<file path="src/rtl/rv_ctrl_pkg.sv">
// Shared encodings for the RV32I multi-cycle control path: ALU op codes,
// opcodes, FSM states and datapath mux selects.
package rv_ctrl_pkg;

    localparam logic [3:0] ALU_NONE = 4'h0;
    localparam logic [3:0] ALU_ADD  = 4'h1;
    localparam logic [3:0] ALU_SUB  = 4'h2;
    localparam logic [3:0] ALU_XOR  = 4'h3;
    localparam logic [3:0] ALU_OR   = 4'h4;
    localparam logic [3:0] ALU_AND  = 4'h5;
    localparam logic [3:0] ALU_SLL  = 4'h6;
    localparam logic [3:0] ALU_SRL  = 4'h7;
    localparam logic [3:0] ALU_SRA  = 4'h8;
    localparam logic [3:0] ALU_SLT  = 4'h9;
    localparam logic [3:0] ALU_SLTU = 4'hA;

    localparam logic [6:0] OPC_LUI    = 7'b0110111;
    localparam logic [6:0] OPC_AUIPC  = 7'b0010111;
    localparam logic [6:0] OPC_JAL    = 7'b1101111;
    localparam logic [6:0] OPC_JALR   = 7'b1100111;
    localparam logic [6:0] OPC_BRANCH = 7'b1100011;
    localparam logic [6:0] OPC_LOAD   = 7'b0000011;
    localparam logic [6:0] OPC_STORE  = 7'b0100011;
    localparam logic [6:0] OPC_OP_IMM = 7'b0010011;
    localparam logic [6:0] OPC_OP     = 7'b0110011;

    typedef enum logic [2:0] {
        ST_FETCH     = 3'd0,
        ST_DECODE    = 3'd1,
        ST_EXECUTE   = 3'd2,
        ST_MEM       = 3'd3,
        ST_WRITEBACK = 3'd4,
        ST_TRAP      = 3'd5
    } state_t;

    localparam logic [2:0] IMM_I = 3'd0;
    localparam logic [2:0] IMM_S = 3'd1;
    localparam logic [2:0] IMM_B = 3'd2;
    localparam logic [2:0] IMM_U = 3'd3;
    localparam logic [2:0] IMM_J = 3'd4;

    localparam logic [1:0] WB_ALU = 2'd0;
    localparam logic [1:0] WB_MEM = 2'd1;
    localparam logic [1:0] WB_PC  = 2'd2;

    localparam logic [1:0] A_RS1    = 2'd0;
    localparam logic [1:0] A_OLD_PC = 2'd1;
    localparam logic [1:0] A_ZERO   = 2'd2;

    localparam logic B_RS2 = 1'b0;
    localparam logic B_IMM = 1'b1;

    // Immediate layout implied by the opcode; formats without an immediate fall back to I.
    function automatic logic [2:0] imm_format(input logic [6:0] opcode);
        case (opcode)
            OPC_STORE:            return IMM_S;
            OPC_BRANCH:           return IMM_B;
            OPC_LUI, OPC_AUIPC:   return IMM_U;
            OPC_JAL:              return IMM_J;
            default:              return IMM_I;
        endcase
    endfunction

    // funct3 to ALU op for OP/OP-IMM; alt selects SUB/SRA.
    function automatic logic [3:0] alu_base_op(input logic [2:0] funct3, input logic alt);
        case (funct3)
            3'd0:    return alt ? ALU_SUB : ALU_ADD;
            3'd1:    return ALU_SLL;
            3'd2:    return ALU_SLT;
            3'd3:    return ALU_SLTU;
            3'd4:    return ALU_XOR;
            3'd5:    return alt ? ALU_SRA : ALU_SRL;
            3'd6:    return ALU_OR;
            default: return ALU_AND;
        endcase
    endfunction

endpackage

</file>
<file path="src/rtl/alu_op_decoder.sv">
// Combinational mapping of opcode/funct3/funct7 to the ALU operation used in
// EXECUTE, plus a flag for encodings that must trap at decode time.
module alu_op_decoder
    import rv_ctrl_pkg::*;
(
    input  logic [6:0] opcode,
    input  logic [2:0] funct3,
    input  logic [6:0] funct7,
    output logic [3:0] alu_sel,
    output logic       illegal
);

    logic f7_zero;
    logic f7_alt;
    logic f3_alt_ok;

    assign f7_zero   = (funct7 == 7'h00);
    assign f7_alt    = (funct7 == 7'h20);
    assign f3_alt_ok = (funct3 == 3'd0) || (funct3 == 3'd5);

    always_comb begin
        alu_sel = ALU_NONE;
        illegal = 1'b0;
        case (opcode)
            OPC_OP: begin
                alu_sel = alu_base_op(funct3, f7_alt);
                illegal = !(f7_zero || (f7_alt && f3_alt_ok));
            end
            OPC_OP_IMM: begin
                // Only the shift forms carry a funct7; elsewhere those bits are immediate.
                alu_sel = alu_base_op(funct3, (funct3 == 3'd5) && f7_alt);
                if (funct3 == 3'd1)
                    illegal = !f7_zero;
                else if (funct3 == 3'd5)
                    illegal = !(f7_zero || f7_alt);
            end
            OPC_LUI, OPC_AUIPC, OPC_LOAD, OPC_STORE, OPC_JALR: begin
                alu_sel = ALU_ADD;
            end
            OPC_BRANCH: begin
                case (funct3)
                    3'd0, 3'd1: alu_sel = ALU_SUB;
                    3'd4, 3'd5: alu_sel = ALU_SLT;
                    3'd6, 3'd7: alu_sel = ALU_SLTU;
                    default:    alu_sel = ALU_NONE;
                endcase
            end
            OPC_JAL: begin
                alu_sel = ALU_NONE;
            end
            default: begin
                illegal = 1'b1;
            end
        endcase
    end

endmodule

</file>
<file path="src/rtl/control_unit.sv">
// Multi-cycle RV32I control FSM: latches the fetched instruction and drives the
// ALU, operand/PC/writeback muxes and memory/register strobes.
module control_unit #(
    parameter int unsigned XLEN = 32
) (
    input  logic        clk,
    input  logic        rst,
    input  logic [31:0] instr,
    input  logic        mem_ready,
    input  logic        alu_zero_flag,
    output logic [3:0]  alu_sel,
    output logic [1:0]  alu_a_sel,
    output logic        alu_b_sel,
    output logic        alu_res_we,
    output logic [2:0]  imm_sel,
    output logic        ir_we,
    output logic        pc_we,
    output logic        pc_sel,
    output logic        mem_re,
    output logic        mem_we,
    output logic        reg_we,
    output logic [1:0]  wb_sel,
    output logic        trap
);
    import rv_ctrl_pkg::*;

    state_t      state;
    state_t      state_nx;
    logic [31:0] ir;
    logic [6:0]  opcode;
    logic [2:0]  funct3;
    logic [6:0]  funct7;
    logic [3:0]  dec_alu;
    logic        dec_illegal;
    logic [2:0]  imm_fmt;
    logic        is_load;
    logic        br_taken;
    logic        br_bad;
    logic        unused_ok;

    assign opcode  = ir[6:0];
    assign funct3  = ir[14:12];
    assign funct7  = ir[31:25];
    assign imm_fmt = imm_format(opcode);
    assign is_load = (opcode == OPC_LOAD);

    // Register indices feed the datapath directly; XLEN only sizes that datapath.
    assign unused_ok = (^{ir[24:15], ir[11:7]}) ^ (XLEN == 0);

    // SUB-compares (f3[2]=0) take on z for even f3; SLT-compares take on !z for even f3.
    assign br_taken = alu_zero_flag ^ funct3[0] ^ funct3[2];
    assign br_bad   = (funct3[2:1] == 2'b01);

    alu_op_decoder u_alu_op_decoder (
        .opcode  (opcode),
        .funct3  (funct3),
        .funct7  (funct7),
        .alu_sel (dec_alu),
        .illegal (dec_illegal)
    );

    always_ff @(posedge clk) begin
        if (rst) begin
            state <= ST_FETCH;
            ir    <= '0;
        end else begin
            state <= state_nx;
            if (state == ST_FETCH && mem_ready)
                ir <= instr;
        end
    end

    always_comb begin
        state_nx   = state;
        alu_sel    = ALU_NONE;
        alu_a_sel  = A_RS1;
        alu_b_sel  = B_RS2;
        alu_res_we = 1'b0;
        imm_sel    = IMM_I;
        ir_we      = 1'b0;
        pc_we      = 1'b0;
        pc_sel     = 1'b0;
        mem_re     = 1'b0;
        mem_we     = 1'b0;
        reg_we     = 1'b0;
        wb_sel     = WB_ALU;
        trap       = 1'b0;
        if (!rst) begin
            case (state)
                ST_FETCH: begin
                    mem_re = 1'b1;
                    if (mem_ready) begin
                        ir_we    = 1'b1;
                        pc_we    = 1'b1;
                        state_nx = ST_DECODE;
                    end
                end
                ST_DECODE: begin
                    // Branch/jump target old_pc+imm is formed here for later use.
                    alu_sel    = ALU_ADD;
                    alu_a_sel  = A_OLD_PC;
                    alu_b_sel  = B_IMM;
                    alu_res_we = 1'b1;
                    imm_sel    = imm_fmt;
                    state_nx   = dec_illegal ? ST_TRAP : ST_EXECUTE;
                end
                ST_EXECUTE: begin
                    alu_sel = dec_alu;
                    imm_sel = imm_fmt;
                    case (opcode)
                        OPC_OP: begin
                            alu_res_we = 1'b1;
                            state_nx   = ST_WRITEBACK;
                        end
                        OPC_OP_IMM, OPC_JALR: begin
                            alu_b_sel  = B_IMM;
                            alu_res_we = 1'b1;
                            state_nx   = ST_WRITEBACK;
                        end
                        OPC_LUI, OPC_AUIPC: begin
                            alu_a_sel  = (opcode == OPC_LUI) ? A_ZERO : A_OLD_PC;
                            alu_b_sel  = B_IMM;
                            alu_res_we = 1'b1;
                            state_nx   = ST_WRITEBACK;
                        end
                        OPC_LOAD, OPC_STORE: begin
                            alu_b_sel  = B_IMM;
                            alu_res_we = 1'b1;
                            state_nx   = ST_MEM;
                        end
                        OPC_JAL: begin
                            pc_we    = 1'b1;
                            pc_sel   = 1'b1;
                            reg_we   = 1'b1;
                            wb_sel   = WB_PC;
                            state_nx = ST_FETCH;
                        end
                        OPC_BRANCH: begin
                            if (br_bad) begin
                                state_nx = ST_TRAP;
                            end else begin
                                pc_we    = br_taken;
                                pc_sel   = br_taken;
                                state_nx = ST_FETCH;
                            end
                        end
                        default: begin
                            state_nx = ST_TRAP;
                        end
                    endcase
                end
                ST_MEM: begin
                    mem_re = is_load;
                    mem_we = !is_load;
                    if (mem_ready)
                        state_nx = is_load ? ST_WRITEBACK : ST_FETCH;
                end
                ST_WRITEBACK: begin
                    reg_we = 1'b1;
                    if (is_load) begin
                        wb_sel = WB_MEM;
                    end else if (opcode == OPC_JALR) begin
                        wb_sel = WB_PC;
                        pc_we  = 1'b1;
                        pc_sel = 1'b1;
                    end
                    state_nx = ST_FETCH;
                end
                ST_TRAP: begin
                    trap = 1'b1;
                end
                default: begin
                    state_nx = ST_FETCH;
                end
            endcase
        end
    end

endmodule
</file>
<file path="config.mk">
export PLATFORM = ihp-sg13g2
export DESIGN_NAME = control_unit
export DESIGN_NICKNAME = d
export VERILOG_FILES = /design/src/rtl/rv_ctrl_pkg.sv /design/src/rtl/alu_op_decoder.sv /design/src/rtl/control_unit.sv
export SDC_FILE = /design/constraint.sdc
export NUM_CORES = 1
export LEC_CHECK = 0
export BUFFER_PORTS_ARGS = -buffer_cell sg13g2_buf_1
export CAP_MARGIN = 20
export CORE_MARGIN = 20
export CORE_UTILIZATION = 45
export CTS_BUF_LIST = sg13g2_buf_16
export DETAILED_ROUTE_END_ITERATION = 6
export MAX_ROUTING_LAYER = Metal4
export PLACE_DENSITY = 0.76
export SYNTH_ARGS = -nofsm -noshare
export SYNTH_HDL_FRONTEND = slang
export SYNTH_SLANG_ARGS = --single-unit
</file>
<file path="constraint.sdc">
create_clock -name clk -period 3.1 [get_ports clk]
set_input_delay 0.31 -clock clk [delete_from_list [all_inputs] [get_ports clk]]
set_output_delay 0.31 -clock clk [all_outputs]
set_load 0.01 [all_outputs]
</file>
==> out/summary.txt <==
Achievable Freq = 582 MHz
DP HPWL = 4690 um
leak pwr = 0.173 uW
Pint = 652 uW
first-pass GRT wire length = 9370 um
vias per inst = 5.56
hold endpoint = ir[25]$_SDFFE_PP0P_
initial antenna violation count = 0
Gate power share = 12.9%
Synth-to-Final Area Change = 21.1%
slew margin rel. = 88.5%
CTS Hold Buffers Added = 0
hold depth = 2
Syn Area/Cell = 12.7 um2
# Taps = 0
htree depth = 2
vias in the first global route = 1,658
startpoint types = flip-flop
status = complete, no violations
Setup Skew = 0.00105 ns
Post-CTS Resized = 0
Max clock buf depth = 2
core footprint = 5910 um2
P_sw = 159 uW
switching fraction of total power = 19.6%
setup_tns = 0 ns
die height = 119 um
Hold Path Class = flip-flop to flip-flop
xor and xnor area share after synthesis = 1.57%
Die Area = 14,100 um2
Die W = 119 um
Metal2 Routed Length = 3070 um
worst-margin pin slew = 0.288 ns
CP required = 2.79 ns
Clk pin slew, worst setup/hold paths = 0.02 ns
max-fanout violation count = 0
Tot Pwr = 810 uW
Cell Area, Synth = 2780 um2
count of port buffers added during placement = 40
largest cells by area after synthesis = dfrbpq_1 35%, nand2_1 13%, a21oi_1 9.8%, nor2_1 5.0%, nand3_1 3.9%
GP Congestion = 0.603
Clock Latency Late Sink = 0.13 ns
final setup violation count = 0
Setup Fix Bufs, Post-CTS = 0
final std cells w/o fill = 281
Ys Warns = 1
area share of the largest cell type after synthesis = 35.3%
Cell variety after synth = 33
Worst R2R End = ir[12]$_SDFFE_PP0P_
# diodes = 0
critical path fanouts, max = 8
Post-Place Cells = 276
endpoints failing hold = 0
Peak VDD IR = 5.93 mV
Yosys top cell by area = dfrbpq_1
Hold Startpoint = ir[25]$_SDFFE_PP0P_
Layout Nets = 319
share of cells above drive strength 1 = 4.27%
global route overflow = 0
kind of critical path = flip-flop to primary output
P per Cell Area = 241 nW/um2
Root Driver = buf_16
Clk pwr share = 38.9%
Residual DRC = 0
Antenna Nets Post-Route = 0
largest family of logic cells by synthesized area = simple AND/OR/NAND/NOR gates
Ports = 56
Max Cap Violations = 0
initial core utilization = 47.0%
dominant synthesized flop cell = dfrbpq_1
top post-synthesis cells by count = 50 x nand2_1, 30 x a21oi_1, 20 x dfrbpq_1
Iter 0 DRT Violations = 84
RSZ-0062 raised after global routing = no
reg2reg setup slack = 1.74 ns
DRT Pass-1 Iters = 4
CTS tree = built
GRT Resource Usage Total = 8.14%
largest net degree at the start of global routing = 9
clk sinks = 20
fraction of synthesized area in multiplexers = 0%
Metal3 wire len = 2470 um
simple-gate share of the synthesized area = 39.5%
count leader, synth = nand2_1
wire length per cell = 20.2 um
CP Capture Type = primary output
Syn Inst Count = 219
Sequential Power Share = 48.2%
Compound-Gate Fraction of Synth Area = 16.7%
sequential-to-total area share from yosys stat = 35.3%
worst reg-to-reg path cell count = 7
vias = 1,563
number of synthesized register bits = 20
Rows = 20
TritonCTS Buffers = 5
period utilisation layout = 55.5%
WP data arrival = 1.41 ns
Metal4 WL = 142 um
Hold Worst Slack = 0.302 ns
worst r2r src = state[1]$_SDFFE_PP0P_
Final Critical Period = 1.72 ns
max-slew violation count = 0
total wire length = 5680 um
worst max-delay path: stages (launching register included):
cell	delay, ns
dfrbpq_1	0.25
nand2b_2	0.20
nor2_2	0.12
nand4_1	0.29
nor3_1	0.16
o21ai_1	0.08
o21ai_1	0.05
buf_1	0.12
sequential cells by signal, indices dropped and copies added, names as in the netlist:
signal,cells
ir,17
state,3
layout make-up:
cell class / count / area (um2)
Tie cell: 20 / 145
Sequential cell: 20 / 980
Timing Repair Buffer: 52 / 377
Inverter: 6 / 32.7
Clock buffer: 5 / 227
Fill cell: 349 / 2550
Multi-Input combinational cell: 178 / 1600
how the worst max path moves through the flow:
stage / from / end / slack [ns] / cells past startpoint
CTS: state[2]$_SDFFE_PP0P_ / alu_sel[3] / 1.40 / 7
floorplan: rst / alu_sel[3] / 1.74 / 7
global route: ir[5]$_SDFFE_PP0P_ / pc_we / 1.29 / 7
finish: state[2]$_SDFFE_PP0P_ / alu_sel[3] / 1.38 / 7
global placement: rst / alu_sel[3] / 1.43 / 8
detailed placement: rst / alu_sel[3] / 1.44 / 8
cells in the final DEF, fill, tap and decap left out, drive strengths merged:
master | netlist | layout
buf | 14 | 57
o21ai | 12 | 12
inv | 6 | 6
nand2b | 8 | 8
a22oi | 1 | 1
nand2 | 50 | 50
a21o | 1 | 1
and2 | 3 | 3
nor2 | 21 | 21
xor2 | 1 | 1
nand4 | 1 | 1
tiehi | 1 | 20
or4 | 1 | 1
nor2b | 8 | 8
a221oi | 4 | 4
or2 | 3 | 3
nand3 | 12 | 12
and3 | 3 | 3
xnor2 | 2 | 2
nor3 | 10 | 10
nor4 | 3 | 3
nand3b | 4 | 4
dfrbpq | 20 | 20
a21oi | 30 | 30
per-stage QoR:
step	util [%]	setup slack (ns)	cell area, um2
6_report	56.9	1.38	3360
5_1_grt	56.9	1.29	3360
4_1_cts	56.9	1.40	3360
3_5_place_dp	53.0	1.44	3140
3_3_place_gp	53.0	1.43	3140
2_1_floorplan	-	1.74	2920
metal layers:
layer   up-vias  part of all wire, %  global-route usage [%]
Metal1      858                    -                       -
Metal2      674                   54                    15.3
Metal3       31                   44                    8.85
Metal4        0                  2.5                       0
Metal5        -                    0                       -
power groups by stage:
stage	registers [uW]	clock network [uW]	logic (uW)
floorplan	386	0	83.9
global placement	392	0	102
detailed placement	393	0	104
CTS	391	320	104
global route	394	329	118
finish	391	315	104
kinds of logic (layout without fill, tap and decap cells):
kind of cell | after synthesis | after routing
AND/OR/NAND/NOR | 127 | 127
AO/OA/AOI/OAI | 48 | 48
flip-flops | 20 | 20
buffers and inverters | 20 | 63
XOR/XNOR | 3 | 3
other | 1 | 20
(Power assumes the default switching activity.)
